This design was run with modified .lib files in place of the original ASAP7 PDK's. Gate delays, capacitances and power were changed (see the excerpt below), so these are not the results of the original ASAP7. The PDK's .lef, .gds and wire RC files are unchanged.

$ cat config.mk
export PLATFORM = asap7
export DESIGN_NAME = alu_issue_unit_flat
export DESIGN_NICKNAME = d
export VERILOG_FILES = /design/src/rtl/alu_issue_unit_if.sv /design/src/rtl/alu_issue_unit.sv /design/src/flat_wrapper.sv
export SDC_FILE = /design/constraint.sdc
export NUM_CORES = 1
export LEC_CHECK = 0
export BUFFER_PORTS_ARGS = -buffer_cell BUFx2_ASAP7_75t_R
export CAP_MARGIN = 40
export CORE_MARGIN = 0.5
export CORE_UTILIZATION = 48
export CORNER = TC
export DETAILED_ROUTE_END_ITERATION = 6
export GPL_TIMING_DRIVEN = 0
export PLACE_DENSITY = 0.82
export SLEW_MARGIN = 20
export SYNTH_ARGS = -nofsm -noshare
export SYNTH_HDL_FRONTEND = slang
export SYNTH_SLANG_ARGS = --single-unit
export TC_NLDM_LIB_FILES = /design/modified/asap7sc7p5t_AO_RVT_TT_nldm_211120.lib /design/modified/asap7sc7p5t_INVBUF_RVT_TT_nldm_220122.lib /design/modified/asap7sc7p5t_OA_RVT_TT_nldm_211120.lib /design/modified/asap7sc7p5t_SIMPLE_RVT_TT_nldm_211120.lib /design/modified/asap7sc7p5t_SEQ_RVT_TT_nldm_220123.lib
$ cat constraint.sdc
# times in ps, capacitances in fF
create_clock -name CLK -period 307 [get_ports CLK]
set_input_delay 15.35 -clock CLK [delete_from_list [all_inputs] [get_ports CLK]]
set_output_delay 15.35 -clock CLK [all_outputs]
set_load 2 [all_outputs]
$ cat src/rtl/alu_issue_unit_if.sv
// ----------------------------------------------------------------------------
// alu_issue_unit_if
// Groups the instruction handshake and the ALU operand/result bus used by
// alu_issue_unit.
//   instr_valid / instr / instr_ready : 32-bit instruction valid/ready handshake
//   alu_data1 / alu_data2 / alu_select: operands and function select to the ALU
//   alu_result                        : combinational result back from the ALU
// Modports:
//   master : instruction sender plus ALU side (drives instr*, alu_result)
//   slave  : the issue unit (drives instr_ready and the ALU operands/select)
// ----------------------------------------------------------------------------
interface alu_issue_unit_if #(
  parameter int DW = 8
);
  logic          instr_valid;
  logic [31:0]   instr;
  logic          instr_ready;
  logic [DW-1:0] alu_data1;
  logic [DW-1:0] alu_data2;
  logic [2:0]    alu_select;
  logic [DW-1:0] alu_result;

  modport master (
    output instr_valid, instr, alu_result,
    input  instr_ready, alu_data1, alu_data2, alu_select
  );

  modport slave (
    input  instr_valid, instr, alu_result,
    output instr_ready, alu_data1, alu_data2, alu_select
  );
endinterface

$ cat src/rtl/alu_issue_unit.sv
// ----------------------------------------------------------------------------
// alu_issue_unit
// Issue/writeback sequencer in front of an 8-bit combinational ALU. Accepts
// one instruction at a time, reads operands from an internal register file,
// drives the ALU, waits the per-operation latency and writes the result back.
//
// Ports:
//   CLK          : clock, rising edge
//   RESET        : synchronous active-low reset
//   bus          : alu_issue_unit_if.slave (instruction handshake + ALU bus)
//   wb_valid     : one-cycle writeback pulse, with wb_addr / wb_data
//   illegal      : one-cycle pulse for an unsupported opcode
//   dbg_addr     : debug register read address
//   dbg_data     : combinational read of the addressed register
//
// Configuration macro:
//   ALU_ISSUE_SUB_EN : when defined, opcode 0x03 (sub) is supported; when
//                      undefined it decodes as illegal and no negation logic
//                      is built.
// ----------------------------------------------------------------------------
module alu_issue_unit #(
  parameter int NREG = 8,
  parameter int DW   = 8
) (
  input  logic              CLK,
  input  logic              RESET,
  alu_issue_unit_if.slave   bus,
  output logic              wb_valid,
  output logic [2:0]        wb_addr,
  output logic [DW-1:0]     wb_data,
  output logic              illegal,
  input  logic [2:0]        dbg_addr,
  output logic [DW-1:0]     dbg_data
);

  localparam logic [7:0] OP_LOADI = 8'h00;
  localparam logic [7:0] OP_MOV   = 8'h01;
  localparam logic [7:0] OP_ADD   = 8'h02;
  localparam logic [7:0] OP_SUB   = 8'h03;
  localparam logic [7:0] OP_AND   = 8'h04;
  localparam logic [7:0] OP_OR    = 8'h05;

  typedef enum logic [1:0] {
    ST_IDLE  = 2'd0,
    ST_ISSUE = 2'd1,
    ST_WAIT  = 2'd2,
    ST_WB    = 2'd3
  } state_t;

  function automatic logic op_legal(input logic [7:0] op);
    logic ok;
    ok = 1'b0;
    case (op)
      OP_LOADI, OP_MOV, OP_ADD, OP_AND, OP_OR: ok = 1'b1;
`ifdef ALU_ISSUE_SUB_EN
      OP_SUB: ok = 1'b1;
`endif
      default: ok = 1'b0;
    endcase
    return ok;
  endfunction

  function automatic logic [2:0] op_select(input logic [7:0] op);
    logic [2:0] sel;
    sel = 3'b000;
    case (op)
      OP_LOADI, OP_MOV: sel = 3'b000;
      OP_ADD, OP_SUB:   sel = 3'b001;
      OP_AND:           sel = 3'b010;
      OP_OR:            sel = 3'b011;
      default:          sel = 3'b000;
    endcase
    return sel;
  endfunction

`ifdef ALU_ISSUE_SUB_EN
  // Subtraction is done on the ALU adder by feeding it -src2.
  function automatic logic [DW-1:0] negate(input logic [DW-1:0] x);
    return ~x + {{(DW-1){1'b0}}, 1'b1};
  endfunction
`endif

  state_t        state_r;
  state_t        state_nxt_s;
  logic [7:0]    op_r;
  logic [2:0]    dest_r;
  logic [2:0]    src1_r;
  logic [DW-1:0] imm_r;           // imm_r[2:0] doubles as the src2 field
  logic [1:0]    cnt_r;
  logic [DW-1:0] regs_r [NREG];
  logic [DW-1:0] data1_r;
  logic [DW-1:0] data2_r;
  logic [2:0]    sel_r;
  logic          wb_valid_r;
  logic [2:0]    wb_addr_r;
  logic [DW-1:0] wb_data_r;
  logic          illegal_r;

  logic          accept_s;
  logic          issue_s;
  logic          wb_enter_s;
  logic          wb_commit_s;
  logic          legal_s;
  logic [2:0]    sel_s;
  logic [DW-1:0] data2_s;

  // State register.
  always_ff @(posedge CLK) begin
    if (!RESET) begin
      state_r <= ST_IDLE;
    end else begin
      state_r <= state_nxt_s;
    end
  end

  // Next-state and control strobes.
  always_comb begin
    state_nxt_s = state_r;
    accept_s    = 1'b0;
    issue_s     = 1'b0;
    wb_enter_s  = 1'b0;
    wb_commit_s = 1'b0;
    case (state_r)
      ST_IDLE: begin
        if (bus.instr_valid) begin
          accept_s    = 1'b1;
          state_nxt_s = ST_ISSUE;
        end else begin
          state_nxt_s = ST_IDLE;
        end
      end
      ST_ISSUE: begin
        if (legal_s) begin
          issue_s     = 1'b1;
          state_nxt_s = ST_WAIT;
        end else begin
          state_nxt_s = ST_IDLE;
        end
      end
      ST_WAIT: begin
        if (cnt_r <= 2'd1) begin
          wb_enter_s  = 1'b1;
          state_nxt_s = ST_WB;
        end else begin
          state_nxt_s = ST_WAIT;
        end
      end
      ST_WB: begin
        wb_commit_s = 1'b1;
        state_nxt_s = ST_IDLE;
      end
      default: state_nxt_s = ST_IDLE;
    endcase
  end

  // Decode of the latched instruction and operand-2 selection.
  always_comb begin
    legal_s = op_legal(op_r);
    sel_s   = op_select(op_r);
    data2_s = regs_r[imm_r[2:0]];
    case (op_r)
      OP_LOADI: data2_s = imm_r;
`ifdef ALU_ISSUE_SUB_EN
      OP_SUB:   data2_s = negate(regs_r[imm_r[2:0]]);
`endif
      default:  data2_s = regs_r[imm_r[2:0]];
    endcase
  end

  // Datapath: instruction latch, ALU drive, latency counter, writeback, regfile.
  always_ff @(posedge CLK) begin
    if (!RESET) begin
      op_r       <= 8'h00;
      dest_r     <= 3'd0;
      src1_r     <= 3'd0;
      imm_r      <= {DW{1'b0}};
      cnt_r      <= 2'd0;
      data1_r    <= {DW{1'b0}};
      data2_r    <= {DW{1'b0}};
      sel_r      <= 3'b000;
      wb_valid_r <= 1'b0;
      wb_addr_r  <= 3'd0;
      wb_data_r  <= {DW{1'b0}};
      illegal_r  <= 1'b0;
      for (int i = 0; i < NREG; i++) begin
        regs_r[i] <= {DW{1'b0}};
      end
    end else begin
      if (accept_s) begin
        op_r   <= bus.instr[31:24];
        dest_r <= bus.instr[18:16];
        src1_r <= bus.instr[10:8];
        imm_r  <= bus.instr[DW-1:0];
      end
      // Decoding at acceptance makes the pulse coincide with the ISSUE cycle.
      illegal_r <= accept_s & ~op_legal(bus.instr[31:24]);
      if (issue_s) begin
        data1_r <= regs_r[src1_r];
        data2_r <= data2_s;
        sel_r   <= sel_s;
        cnt_r   <= (sel_s == 3'b001) ? 2'd2 : 2'd1;
      end else if (state_r == ST_WAIT) begin
        cnt_r <= cnt_r - 2'd1;
      end
      wb_valid_r <= wb_enter_s;
      if (wb_enter_s) begin
        wb_addr_r <= dest_r;
        wb_data_r <= bus.alu_result;
      end
      // Commit at the end of WB so the value appears on dbg_data one cycle later.
      if (wb_commit_s) begin
        regs_r[wb_addr_r] <= wb_data_r;
      end
    end
  end

  assign bus.instr_ready = (state_r == ST_IDLE);
  assign bus.alu_data1   = data1_r;
  assign bus.alu_data2   = data2_r;
  assign bus.alu_select  = sel_r;
  assign wb_valid        = wb_valid_r;
  assign wb_addr         = wb_addr_r;
  assign wb_data         = wb_data_r;
  assign illegal         = illegal_r;
  assign dbg_data        = regs_r[dbg_addr];

endmodule

$ cat src/flat_wrapper.sv
// flat-port wrapper written by rule: the top's interface ports become plain ports
module alu_issue_unit_flat 
#(
  parameter int NREG = 8,
  parameter int DW   = 8
)
  (CLK, RESET, wb_valid, wb_addr, wb_data, illegal, dbg_addr, dbg_data, bus_instr_valid, bus_instr, bus_alu_result, bus_instr_ready, bus_alu_data1, bus_alu_data2, bus_alu_select);
  alu_issue_unit_if #(.DW(DW)) bus_i ();
  input  logic CLK;
  input  logic RESET;
  output logic wb_valid;
  output logic [2:0] wb_addr;
  output logic [DW-1:0] wb_data;
  output logic illegal;
  input  logic [2:0] dbg_addr;
  output logic [DW-1:0] dbg_data;
  input wire logic [$bits(bus_i.instr_valid)-1:0] bus_instr_valid;
  input wire logic [$bits(bus_i.instr)-1:0] bus_instr;
  input wire logic [$bits(bus_i.alu_result)-1:0] bus_alu_result;
  output wire logic [$bits(bus_i.instr_ready)-1:0] bus_instr_ready;
  output wire logic [$bits(bus_i.alu_data1)-1:0] bus_alu_data1;
  output wire logic [$bits(bus_i.alu_data2)-1:0] bus_alu_data2;
  output wire logic [$bits(bus_i.alu_select)-1:0] bus_alu_select;
  assign bus_i.instr_valid = bus_instr_valid;
  assign bus_i.instr = bus_instr;
  assign bus_i.alu_result = bus_alu_result;
  assign bus_instr_ready = bus_i.instr_ready;
  assign bus_alu_data1 = bus_i.alu_data1;
  assign bus_alu_data2 = bus_i.alu_data2;
  assign bus_alu_select = bus_i.alu_select;
  alu_issue_unit #(.NREG(NREG), .DW(DW)) u_core (.CLK(CLK), .RESET(RESET), .bus(bus_i), .wb_valid(wb_valid), .wb_addr(wb_addr), .wb_data(wb_data), .illegal(illegal), .dbg_addr(dbg_addr), .dbg_data(dbg_data));
endmodule
$ cat asap7_excerpts/config.mk
# From asap7/config.mk (excerpt)
# The design's config.mk overrides what is set with ?=.
export DONT_USE_CELLS          = *x1p*_ASAP7* *xp*_ASAP7*
export DONT_USE_CELLS          += SDF* ICG*
export IO_PLACER_H             ?= M4
export IO_PLACER_V             ?= M5
export MIN_ROUTING_LAYER       ?= M2
export MIN_CLK_ROUTING_LAYER   ?= M4
export MAX_ROUTING_LAYER       ?= M7
$ cat asap7_excerpts/tech.lef
# From asap7/lef/asap7_tech_1x_201209.lef (excerpt)
LAYER M1
  TYPE ROUTING ;
  DIRECTION VERTICAL ;
  PITCH 0.036 ;
  WIDTH 0.018 ;
END M1
LAYER M2
  TYPE ROUTING ;
  DIRECTION HORIZONTAL ;
  WIDTH 0.018 ;
  PITCH 0.045 0.036 ;
END M2
LAYER M3
  TYPE ROUTING ;
  DIRECTION VERTICAL ;
  PITCH 0.036 ;
  WIDTH 0.018 ;
END M3
LAYER M4
  TYPE ROUTING ;
  DIRECTION HORIZONTAL ;
  PITCH 0.048 ;
  WIDTH 0.024 ;
END M4
LAYER M5
  TYPE ROUTING ;
  DIRECTION VERTICAL ;
  PITCH 0.048 ;
  WIDTH 0.024 ;
END M5
LAYER M6
  TYPE ROUTING ;
  DIRECTION HORIZONTAL ;
  PITCH 0.064 ;
  WIDTH 0.032 ;
END M6
LAYER M7
  TYPE ROUTING ;
  DIRECTION VERTICAL ;
  PITCH 0.064 ;
  WIDTH 0.032 ;
  TYPE ROUTING ;
  DIRECTION VERTICAL ;
END M7
# From asap7/lef/asap7sc7p5t_28_R_1x_220121a.lef (excerpt)
SITE asap7sc7p5t
  CLASS CORE ;
  SIZE 0.054 BY 0.270 ;
END asap7sc7p5t
$ cat asap7_excerpts/setRC.tcl
# From asap7/setRC.tcl (excerpt)
# Resistance in kohm and capacitance in fF, per um of wire. Final timing uses extracted values instead.
set_layer_rc -layer M2 -resistance 4.62311E-02 -capacitance 1.84542E-01
set_layer_rc -layer M3 -resistance 3.63251E-02 -capacitance 1.53955E-01
set_layer_rc -layer M4 -resistance 2.03083E-02 -capacitance 1.89434E-01
set_layer_rc -layer M5 -resistance 1.93005E-02 -capacitance 1.71593E-01
set_layer_rc -layer M6 -resistance 1.18619E-02 -capacitance 1.76146E-01
set_layer_rc -layer M7 -resistance 1.25311E-02 -capacitance 1.47030E-01
set_wire_rc -signal -resistance 3.23151E-02 -capacitance 1.73323E-01
set_wire_rc -clock -resistance 5.13971E-02 -capacitance 1.44549E-01
$ cat asap7_excerpts/modified/cells.lib
/* Modified .lib (not the original ASAP7 values) */
/* An excerpt, not the whole library; the values are the modified ones that the flow read. Cells:
   for some kinds of gate, the type with the most instances after synthesis. It also covers part of
   the worst setup path after synthesis. Some of that path's arcs have their delay table, with only
   the index points near the path's slews and loads. Where several tables fit an arc's edges, the
   slowest sets its delay; tables that set no delay on this path are left out. The other tables are
   samples, cut to their first index points. Units and nominal conditions, the same in each file,
   are given once. Everything else is left out. */
/* /design/modified/asap7sc7p5t_AO_RVT_TT_nldm_211120.lib (modified) */
library (asap7sc7p5t_AO_RVT_TT_nldm_211120) {
  delay_model : table_lookup;
  capacitive_load_unit (1,ff);
  leakage_power_unit : "1pW";
  time_unit : "1ps";
  voltage_unit : "1V";
  nom_voltage : 0.7;
  lu_table_template (delay_template_7x7_x1) {
    variable_1 : input_net_transition;
    variable_2 : total_output_net_capacitance;
  }
  cell (AO21x1_ASAP7_75t_R) {
    area : 0.08748;
    leakage_power () {
      value : 271.786;
    }
    pin (Y) {
      direction : output;
      function : "(A1 * A2) + (B)";
      timing () {
        related_pin : "B";
        timing_sense : positive_unate;
        timing_type : combinational;
        when : "(!A1 * A2)";
        cell_rise (delay_template_7x7_x1) {
          index_1 ("10, 20, 40");
          index_2 ("0.72, 1.44, 2.88");
          values ( \
            "18.1521, 21.7682, 28.6154", \
            "21.6251, 25.2522, 32.1133", \
            "26.4766, 30.1613, 37.0963" \
          );
        }
      }
    }
    pin (A1) {
      direction : input;
      capacitance : 0.389217;
    }
    pin (A2) {
      direction : input;
      capacitance : 0.399014;
    }
    pin (B) {
      direction : input;
      capacitance : 0.399516;
    }
  }
  cell (AO32x1_ASAP7_75t_R) {
    area : 0.11664;
    pin (Y) {
      direction : output;
      function : "(A1 * A2 * A3) + (B1 * B2)";
      timing () {
        related_pin : "A3";
        timing_sense : positive_unate;
        timing_type : combinational;
        when : "(A1 * A2 * B1 * !B2)";
        cell_rise (delay_template_7x7_x1) {
          index_1 ("20, 40");
          index_2 ("0.72, 1.44, 2.88");
          values ( \
            "30.184, 34.5779, 42.181", \
            "33.6946, 38.1352, 45.8198" \
          );
        }
      }
    }
    pin (A1) {
      direction : input;
      capacitance : 0.351679;
    }
    pin (A2) {
      direction : input;
      capacitance : 0.29181;
    }
    pin (A3) {
      direction : input;
      capacitance : 0.325729;
    }
    pin (B1) {
      direction : input;
      capacitance : 0.310136;
    }
    pin (B2) {
      direction : input;
      capacitance : 0.280793;
    }
  }
}
/* /design/modified/asap7sc7p5t_INVBUF_RVT_TT_nldm_220122.lib (modified) */
library (asap7sc7p5t_INVBUF_RVT_TT_nldm_211120) {
  lu_table_template (delay_template_7x7_x1) {
    variable_1 : input_net_transition;
    variable_2 : total_output_net_capacitance;
  }
  power_lut_template (power_template_7x7_x1) {
    variable_1 : input_transition_time;
    variable_2 : total_output_net_capacitance;
  }
  cell (BUFx2_ASAP7_75t_R) {
    area : 0.0729;
    leakage_power () {
      value : 166.44;
    }
    pin (Y) {
      direction : output;
      function : "A";
      internal_power () {
        related_pin : "A";
        rise_power (power_template_7x7_x1) {
          index_1 ("5, 10");
          index_2 ("1.44, 2.88");
          values ( \
            "0.147724, 0.154788", \
            "0.144626, 0.151104" \
          );
        }
      }
    }
    pin (A) {
      direction : input;
      capacitance : 0.400709;
    }
  }
  cell (BUFx3_ASAP7_75t_R) {
    area : 0.08748;
    pin (Y) {
      direction : output;
      function : "A";
      timing () {
        related_pin : "A";
        timing_sense : positive_unate;
        timing_type : combinational;
        cell_rise (delay_template_7x7_x1) {
          index_1 ("5, 10, 20, 40");
          index_2 ("1.44, 2.88");
          values ( \
            "12.4221, 14.3718", \
            "13.8575, 15.7975", \
            "16.5234, 18.4442", \
            "20.758, 22.7359" \
          );
        }
      }
    }
    pin (A) {
      direction : input;
      capacitance : 0.472193;
    }
  }
  cell (INVx1_ASAP7_75t_R) {
    area : 0.04374;
    leakage_power () {
      value : 72.1339;
    }
    pin (Y) {
      direction : output;
      function : "!A";
      timing () {
        related_pin : "A";
        timing_sense : negative_unate;
        timing_type : combinational;
        cell_rise (delay_template_7x7_x1) {
          index_1 ("5, 10, 20");
          index_2 ("0.72, 1.44, 2.88");
          values ( \
            "5.31851, 7.57776, 11.9931", \
            "6.69851, 8.94424, 13.3309", \
            "8.92676, 11.7568, 16.2967" \
          );
        }
      }
    }
    pin (A) {
      direction : input;
      capacitance : 0.576533;
    }
  }
}
/* /design/modified/asap7sc7p5t_OA_RVT_TT_nldm_211120.lib (modified) */
library (asap7sc7p5t_OA_RVT_TT_nldm_211120) {
  lu_table_template (delay_template_7x7_x1) {
    variable_1 : input_net_transition;
    variable_2 : total_output_net_capacitance;
  }
  power_lut_template (power_template_7x7_x1) {
    variable_1 : input_transition_time;
    variable_2 : total_output_net_capacitance;
  }
  cell (OA211x2_ASAP7_75t_R) {
    area : 0.11664;
    leakage_power () {
      value : 350.166;
    }
    pin (Y) {
      direction : output;
      function : "(A1 * B * C) + (A2 * B * C)";
      timing () {
        related_pin : "A1";
        timing_sense : positive_unate;
        timing_type : combinational;
        cell_rise (delay_template_7x7_x1) {
          index_1 ("5, 10");
          index_2 ("1.44, 2.88");
          values ( \
            "29.1751, 33.8182", \
            "30.7377, 35.3866" \
          );
        }
      }
      internal_power () {
        related_pin : "C";
        when : "(!A1 * A2 * B)";
        rise_power (power_template_7x7_x1) {
          index_1 ("5, 10, 20");
          index_2 ("1.44, 2.88, 5.76");
          values ( \
            "0.200696, 0.207288, 0.215711", \
            "0.198594, 0.205335, 0.214336", \
            "0.197097, 0.203321, 0.211781" \
          );
        }
      }
    }
    pin (A1) {
      direction : input;
      capacitance : 0.331903;
    }
    pin (A2) {
      direction : input;
      capacitance : 0.351497;
    }
    pin (B) {
      direction : input;
      capacitance : 0.267792;
    }
    pin (C) {
      direction : input;
      capacitance : 0.275029;
    }
  }
}
/* /design/modified/asap7sc7p5t_SIMPLE_RVT_TT_nldm_211120.lib (modified) */
library (asap7sc7p5t_SIMPLE_RVT_TT_nldm_211120) {
  lu_table_template (delay_template_7x7_x1) {
    variable_1 : input_net_transition;
    variable_2 : total_output_net_capacitance;
  }
  cell (AND3x1_ASAP7_75t_R) {
    area : 0.08748;
    leakage_power () {
      value : 138.041;
    }
    pin (Y) {
      direction : output;
      function : "(A * B * C)";
    }
    pin (A) {
      direction : input;
      capacitance : 0.589755;
    }
    pin (B) {
      direction : input;
      capacitance : 0.553015;
    }
    pin (C) {
      direction : input;
      capacitance : 0.55229;
    }
  }
  cell (AND4x1_ASAP7_75t_R) {
    area : 0.10206;
    pin (Y) {
      direction : output;
      function : "(A * B * C * D)";
      timing () {
        related_pin : "C";
        timing_sense : positive_unate;
        timing_type : combinational;
        cell_rise (delay_template_7x7_x1) {
          index_1 ("40, 80");
          index_2 ("0.72, 1.44");
          values ( \
            "48.7347, 54.5107", \
            "55.776, 61.7095" \
          );
        }
      }
    }
    pin (A) {
      direction : input;
      capacitance : 0.59462;
    }
    pin (B) {
      direction : input;
      capacitance : 0.552521;
    }
    pin (C) {
      direction : input;
      capacitance : 0.549304;
    }
    pin (D) {
      direction : input;
      capacitance : 0.567779;
    }
  }
  cell (AND5x2_ASAP7_75t_R) {
    area : 0.2916;
    pin (Y) {
      direction : output;
      function : "(A * B * C * D * E)";
      timing () {
        related_pin : "D";
        timing_sense : positive_unate;
        timing_type : combinational;
        cell_rise (delay_template_7x7_x1) {
          index_1 ("20, 40");
          index_2 ("5.76, 11.52");
          values ( \
            "72.8828, 90.9866", \
            "77.7912, 95.9048" \
          );
        }
      }
    }
    pin (A) {
      direction : input;
      capacitance : 0.997415;
    }
    pin (B) {
      direction : input;
      capacitance : 0.948971;
    }
    pin (C) {
      direction : input;
      capacitance : 0.977818;
    }
    pin (D) {
      direction : input;
      capacitance : 0.947618;
    }
    pin (E) {
      direction : input;
      capacitance : 0.934934;
    }
  }
  cell (NAND2x1_ASAP7_75t_R) {
    area : 0.08748;
    leakage_power () {
      value : 175.172;
    }
    pin (Y) {
      direction : output;
      function : "(!A) + (!B)";
      timing () {
        related_pin : "A";
        timing_sense : negative_unate;
        timing_type : combinational;
        cell_rise (delay_template_7x7_x1) {
          index_1 ("5, 10");
          index_2 ("0.72, 1.44, 2.88");
          values ( \
            "8.19791, 10.5396, 15.107", \
            "9.55307, 11.9717, 16.5238" \
          );
        }
      }
    }
    pin (A) {
      direction : input;
      capacitance : 0.782245;
    }
    pin (B) {
      direction : input;
      capacitance : 0.782361;
    }
  }
  cell (NOR2x1_ASAP7_75t_R) {
    area : 0.08748;
    leakage_power () {
      value : 109.144;
    }
    pin (Y) {
      direction : output;
      function : "(!A * !B)";
      timing () {
        related_pin : "A";
        timing_sense : negative_unate;
        timing_type : combinational;
        cell_rise (delay_template_7x7_x1) {
          index_1 ("5, 10, 20");
          index_2 ("0.72, 1.44");
          values ( \
            "7.78677, 10.1407", \
            "9.04829, 11.4208", \
            "11.0512, 13.6912" \
          );
        }
      }
    }
    pin (A) {
      direction : input;
      capacitance : 0.741006;
    }
    pin (B) {
      direction : input;
      capacitance : 0.752713;
    }
  }
  cell (OR3x1_ASAP7_75t_R) {
    area : 0.08748;
    leakage_power () {
      value : 162.998;
    }
    pin (Y) {
      direction : output;
      function : "(A) + (B) + (C)";
      timing () {
        related_pin : "A";
        timing_sense : positive_unate;
        timing_type : combinational;
        cell_rise (delay_template_7x7_x1) {
          index_1 ("5, 10, 20");
          index_2 ("0.72, 1.44");
          values ( \
            "17.2961, 21.2745", \
            "19.4745, 23.4454", \
            "23.212, 27.1925" \
          );
        }
      }
    }
    pin (A) {
      direction : input;
      capacitance : 0.396311;
    }
    pin (B) {
      direction : input;
      capacitance : 0.370552;
    }
    pin (C) {
      direction : input;
      capacitance : 0.370743;
    }
  }
  cell (TIELOx1_ASAP7_75t_R) {
    area : 0.04374;
    leakage_power () {
      value : 2.49994;
    }
    pin (L) {
      direction : output;
      function : "0";
    }
  }
  cell (XNOR2x2_ASAP7_75t_R) {
    area : 0.16038;
    leakage_power () {
      value : 364.267;
    }
    pin (Y) {
      direction : output;
      function : "(A * B) + (!A * !B)";
      timing () {
        related_pin : "A";
        timing_sense : positive_unate;
        timing_type : combinational;
        when : "B";
        cell_rise (delay_template_7x7_x1) {
          index_1 ("5, 10");
          index_2 ("1.44, 2.88, 5.76");
          values ( \
            "28.6004, 33.4272, 41.7162", \
            "30.1084, 34.9345, 43.2252" \
          );
        }
      }
    }
    pin (A) {
      direction : input;
      capacitance : 0.807304;
    }
    pin (B) {
      direction : input;
      capacitance : 0.780489;
    }
  }
}
/* /design/modified/asap7sc7p5t_SEQ_RVT_TT_nldm_220123.lib (modified) */
library (asap7sc7p5t_SEQ_RVT_TT_nldm_220123) {
  lu_table_template (delay_template_7x7) {
    variable_1 : input_net_transition;
    variable_2 : total_output_net_capacitance;
  }
  power_lut_template (passive_power_template_7x1) {
    variable_1 : input_transition_time;
  }
  cell (DFFHQNx1_ASAP7_75t_R) {
    area : 0.2916;
    leakage_power () {
      value : 362.984;
    }
    pin (QN) {
      direction : output;
      function : "IQN";
      timing () {
        related_pin : "CLK";
        timing_sense : non_unate;
        timing_type : rising_edge;
        cell_rise (delay_template_7x7) {
          index_1 ("5, 10");
          index_2 ("1.44, 2.88");
          values ( \
            "56.9344, 65.6644", \
            "58.8387, 67.5706" \
          );
        }
      }
    }
    pin (CLK) {
      direction : input;
      capacitance : 0.43201;
      internal_power () {
        when : "(!D * !QN)";
        fall_power (passive_power_template_7x1) {
          index_1 ("5, 10");
          values ( \
            "0.545145, 0.541885" \
          );
        }
      }
    }
    pin (D) {
      direction : input;
      capacitance : 0.508528;
    }
    ff (IQN,IQNN) {
      clocked_on : "CLK";
      next_state : "!D";
    }
  }
}
(results with the modified .lib)
Use of the excerpt's cells after synthesis
cells by type
  library cell      count  area (um^2)
  BUFx2             157    11.445
  DFFHQNx1          124    36.158
  OA211x2           112    13.064
  NAND2x1           106    9.273
  INVx1             95     4.155
  AO21x1            75     6.561
  OR3x1             51     4.461
  AND3x1            50     4.374
  NOR2x1            13     1.137
  BUFx3             9      0.787
  AO32x1            8      0.933
  AND4x1            5      0.510
  AND5x2            1      0.292
  XNOR2x2           1      0.160
  TIELOx1           1      0.044
  other types (13)  118    12.189
  all cells         926    105.545

Cell delays on the worst setup path before layout
No wires, ideal clock.

start of the path
  kind = register to register
  clock arrival at the launching flip-flop = 0.0 ps

arcs
  library cell  timing arc  edges       slew at the input (ps)  load capacitance (fF)  cell delay (ps)  output arrival (ps)
  DFFHQNx1      CLK->QN     rise->rise  0.0                     1.73                   56.8             56.8
  AND5x2        D->Y        rise->rise  30.0                    4.77                   72.2             129.0
  AND4x1        C->Y        rise->rise  42.7                    1.02                   51.6             180.7
  AND3x2        B->Y        rise->rise  24.6                    2.61                   49.4             230.1
  AO32x1        A3->Y       rise->rise  27.9                    0.40                   29.6             259.7
  AO21x1        B->Y        rise->rise  13.6                    0.47                   18.1             277.8
  BUFx3         A->Y        rise->rise  12.0                    0.51                   13.1             290.9

end of the path
  arrival = 290.9 ps
  data required time = 294.5 ps
  path slack = 3.6 ps

(results with the modified .lib)
==> summary.txt <==
Avg Vias per Cell = 7.45
Die width = 15.8 um
1st-iter DRT viols = 264
Core area = 215 um^2
Clk Latency, worst-skew pair = 61 ps
Period utilisation layout = 0.980
Seq. cell area = 36.2 um^2
Post-synth top area cell = DFFHQNx1
Max FO, Critical Path = 8
Inserted Clock Buffers = 17
Pwr dens = 9720 nW/um^2
Area delta synth->final = 16.2%
Port-buffer cells = 74
Gate Count Post-Synth = 926
Worst R2R Path Depth = 6
Slew margin rel. = 0.715
Worst Hold Depth = 4
Multi-input logic area = 53.2 um^2
Cell variety after synth = 28
Nets = 1100
Routability cong. = 0.635
Clock-pin slew on the worst setup and hold paths = 13 ps
Worst path arrival time = 349 ps
Share of cells above drive strength 1 = 0.465
Antenna viol nets, final = 0
Max clock buf depth = 2
Wire length per cell = 2.15 um
PnR Total Power = 1.19 mW
Final setup fails = 0
H-tree lvl count = 4
Synthesized flop and latch total = 124
CTS tree = built
Initial Util = 0.491
Final Slew Violations = 0
Detailed Route WL = 2.53 mm
Mean Syn Cell Area = 0.114 um^2
Crit path kind = reg2reg
Startpoint Class = flop
Initial DRT Pass Iterations = 4
First-pass GRT wire length = 3.86 mm
Final Skew = 4.77 ps
Hold Slack = 11.1 ps
CTS Sinks = 124
Detailed placer's ending HPWL = 1.89 mm
GRT Total Usage = 0.124
Max Clock Freq = 3.33 GHz
Fillcell total = 1148
Post-synth top area share = 0.343
Die H = 15.8 um
Max-cap violation count = 0
Peak supply drop = 4190 uV
Via count = 8748
Status = finished clean
Leak Pwr = 208 nW
Synth Cell Area = 106 um^2
DRC = 0
Vias in the first global route = 7572
YS warnings = 1
Row count = 54
Ant diodes = 0
Die ar. = 251 um^2
Pin count of the biggest net entering global routing = 17
Slew of the pin with the lowest slew margin = 91.2 ps
Area contributors post-synth = DFFHQNx1 34%, OA211x2 12%, BUFx2 11%, NAND2x1 8.8%, AO21x1 6.2%
Total gr overflow = 0
Root Buffer = BUFx4
Final hold vios = 0
Critical Path End Type = flop
Worst path required time = 355 ps
Ports = 87
Worst Hold Class = in2reg
Syn Nets = 972
RSZ-0062 raised after global routing = yes
Final min period = 301 ps
Register area share after synthesis = 0.343
-- cells in the mapped netlist, drive strengths merged --
library cell / count
TIELO: 1
AO22: 1
DFFHQN: 124
AOI21: 4
OR3: 51
AND2: 18
AO21: 75
AND5: 3
OR4: 8
NOR2: 13
OA211: 112
AO32: 8
AND3: 51
NAND3: 1
OAI21: 25
OR2: 18
NAND2: 106
OR5: 1
INV: 95
XNOR2: 1
AND4: 5
BUF: 166
OA21: 37
AOI211: 1
OAI22: 1
-- per-layer routing --
metal  routed length (um)  global-route usage
M5                     57              0.0261
M6                      0                   0
M4                    325              0.0374
M3                   1220               0.244
M7                      0                   0
M2                    925               0.296
-- cells in the final DEF (no fill, tap or decap), drive strengths merged, types with 3 or more instances in the layout --
cell / count
AND3: 51
OAI21: 25
NOR2: 13
OR3: 51
AOI21: 4
BUF: 297
AND4: 5
OA21: 37
INV: 104
OR4: 8
AO32: 8
OA211: 112
AO21: 75
AND2: 18
OR2: 18
AND5: 3
NAND2: 106
DFFHQN: 124
-- critical path: stages (launching register included) --
cell      delay, ps
DFFHQNx1         62
AND5x2           62
AND4x1           50
AND3x4           48
AO32x1           30
AO21x1           20
BUFx3            14
-- flip-flops by register name, indices dropped and copies added, names as in the netlist, 3 cells and up, named ones only --
register and flops:
u_core.src1_r 3, u_core.bus.alu_data2 8, u_core.wb_addr 3, u_core.dest_r 3
u_core.wb_data 8, u_core.imm_r 8, u_core.op_r 8, u_core.bus.alu_data1 8
u_core.regs_r 64
-- power by group --
group / internal (mW) / total (mW) / switching, mW
Combinational: 0.121 / 0.225 / 0.104
Clock: 0.275 / 0.475 / 0.201
Sequential: 0.484 / 0.492 / 0.00859
Total: 0.879 / 1.19 / 0.313
-- cells by family after synthesis --
group / count (synthesis) / share of synthesized area
xor gates and xnor gates: 1 / 0.00152
other: 1 / 0.000414
buffers and inverters: 261 / 0.155
DFF: 124 / 0.343
and+or+nand+nor: 275 / 0.233
AOI/OAI and AO/OA: 264 / 0.267
-- through the flow --
step	utilization	setup WS (ps)	cells	instance area [um^2]	setup TNS (ps)
after floorplan	-	3.56	926	106	0
after global placement	0.531	-10.1	1108	114	-77.5
after detailed placement	0.531	-14.6	1108	114	-105
after CTS	0.567	0.0485	1166	122	0
after global routing	0.571	-1.22	1175	123	-1.22
final	0.571	6.25	1175	123	0
-- what timing repair did --
item,4_1_cts,5_1_grt
hold buffers,25,5
resized for setup,1,2
endpoints found under the hold margin,25,8
endpoints found under the setup margin,8,12
pin swaps,2,4
setup buffers,1,4
cloned,0,0
-- cell type report --
cell class,count,share of cell area
tie cells,1,0.000357
clock buffers,22,0.0373
inverters,95,0.0339
well taps,108,0.0257
multi-input cells,540,0.433
plain buffers,166,0.0997
clock inverters,10,0.00903
flip-flops and latches,124,0.295
repair buffers,109,0.0659
-- final timing paths --
path	startpoint	to	slack, ps
max	u_core.op_r[7]	u_core.bus.alu_data2[6]	6
min	bus_instr[5]	u_core.imm_r[5]	11
max reg2reg	u_core.op_r[7]	u_core.bus.alu_data2[6]	6
min reg2reg	u_core.wb_data[4]	u_core.regs_r[6][4]	63
No activity file was read; power rests on OpenSTA's default activity.
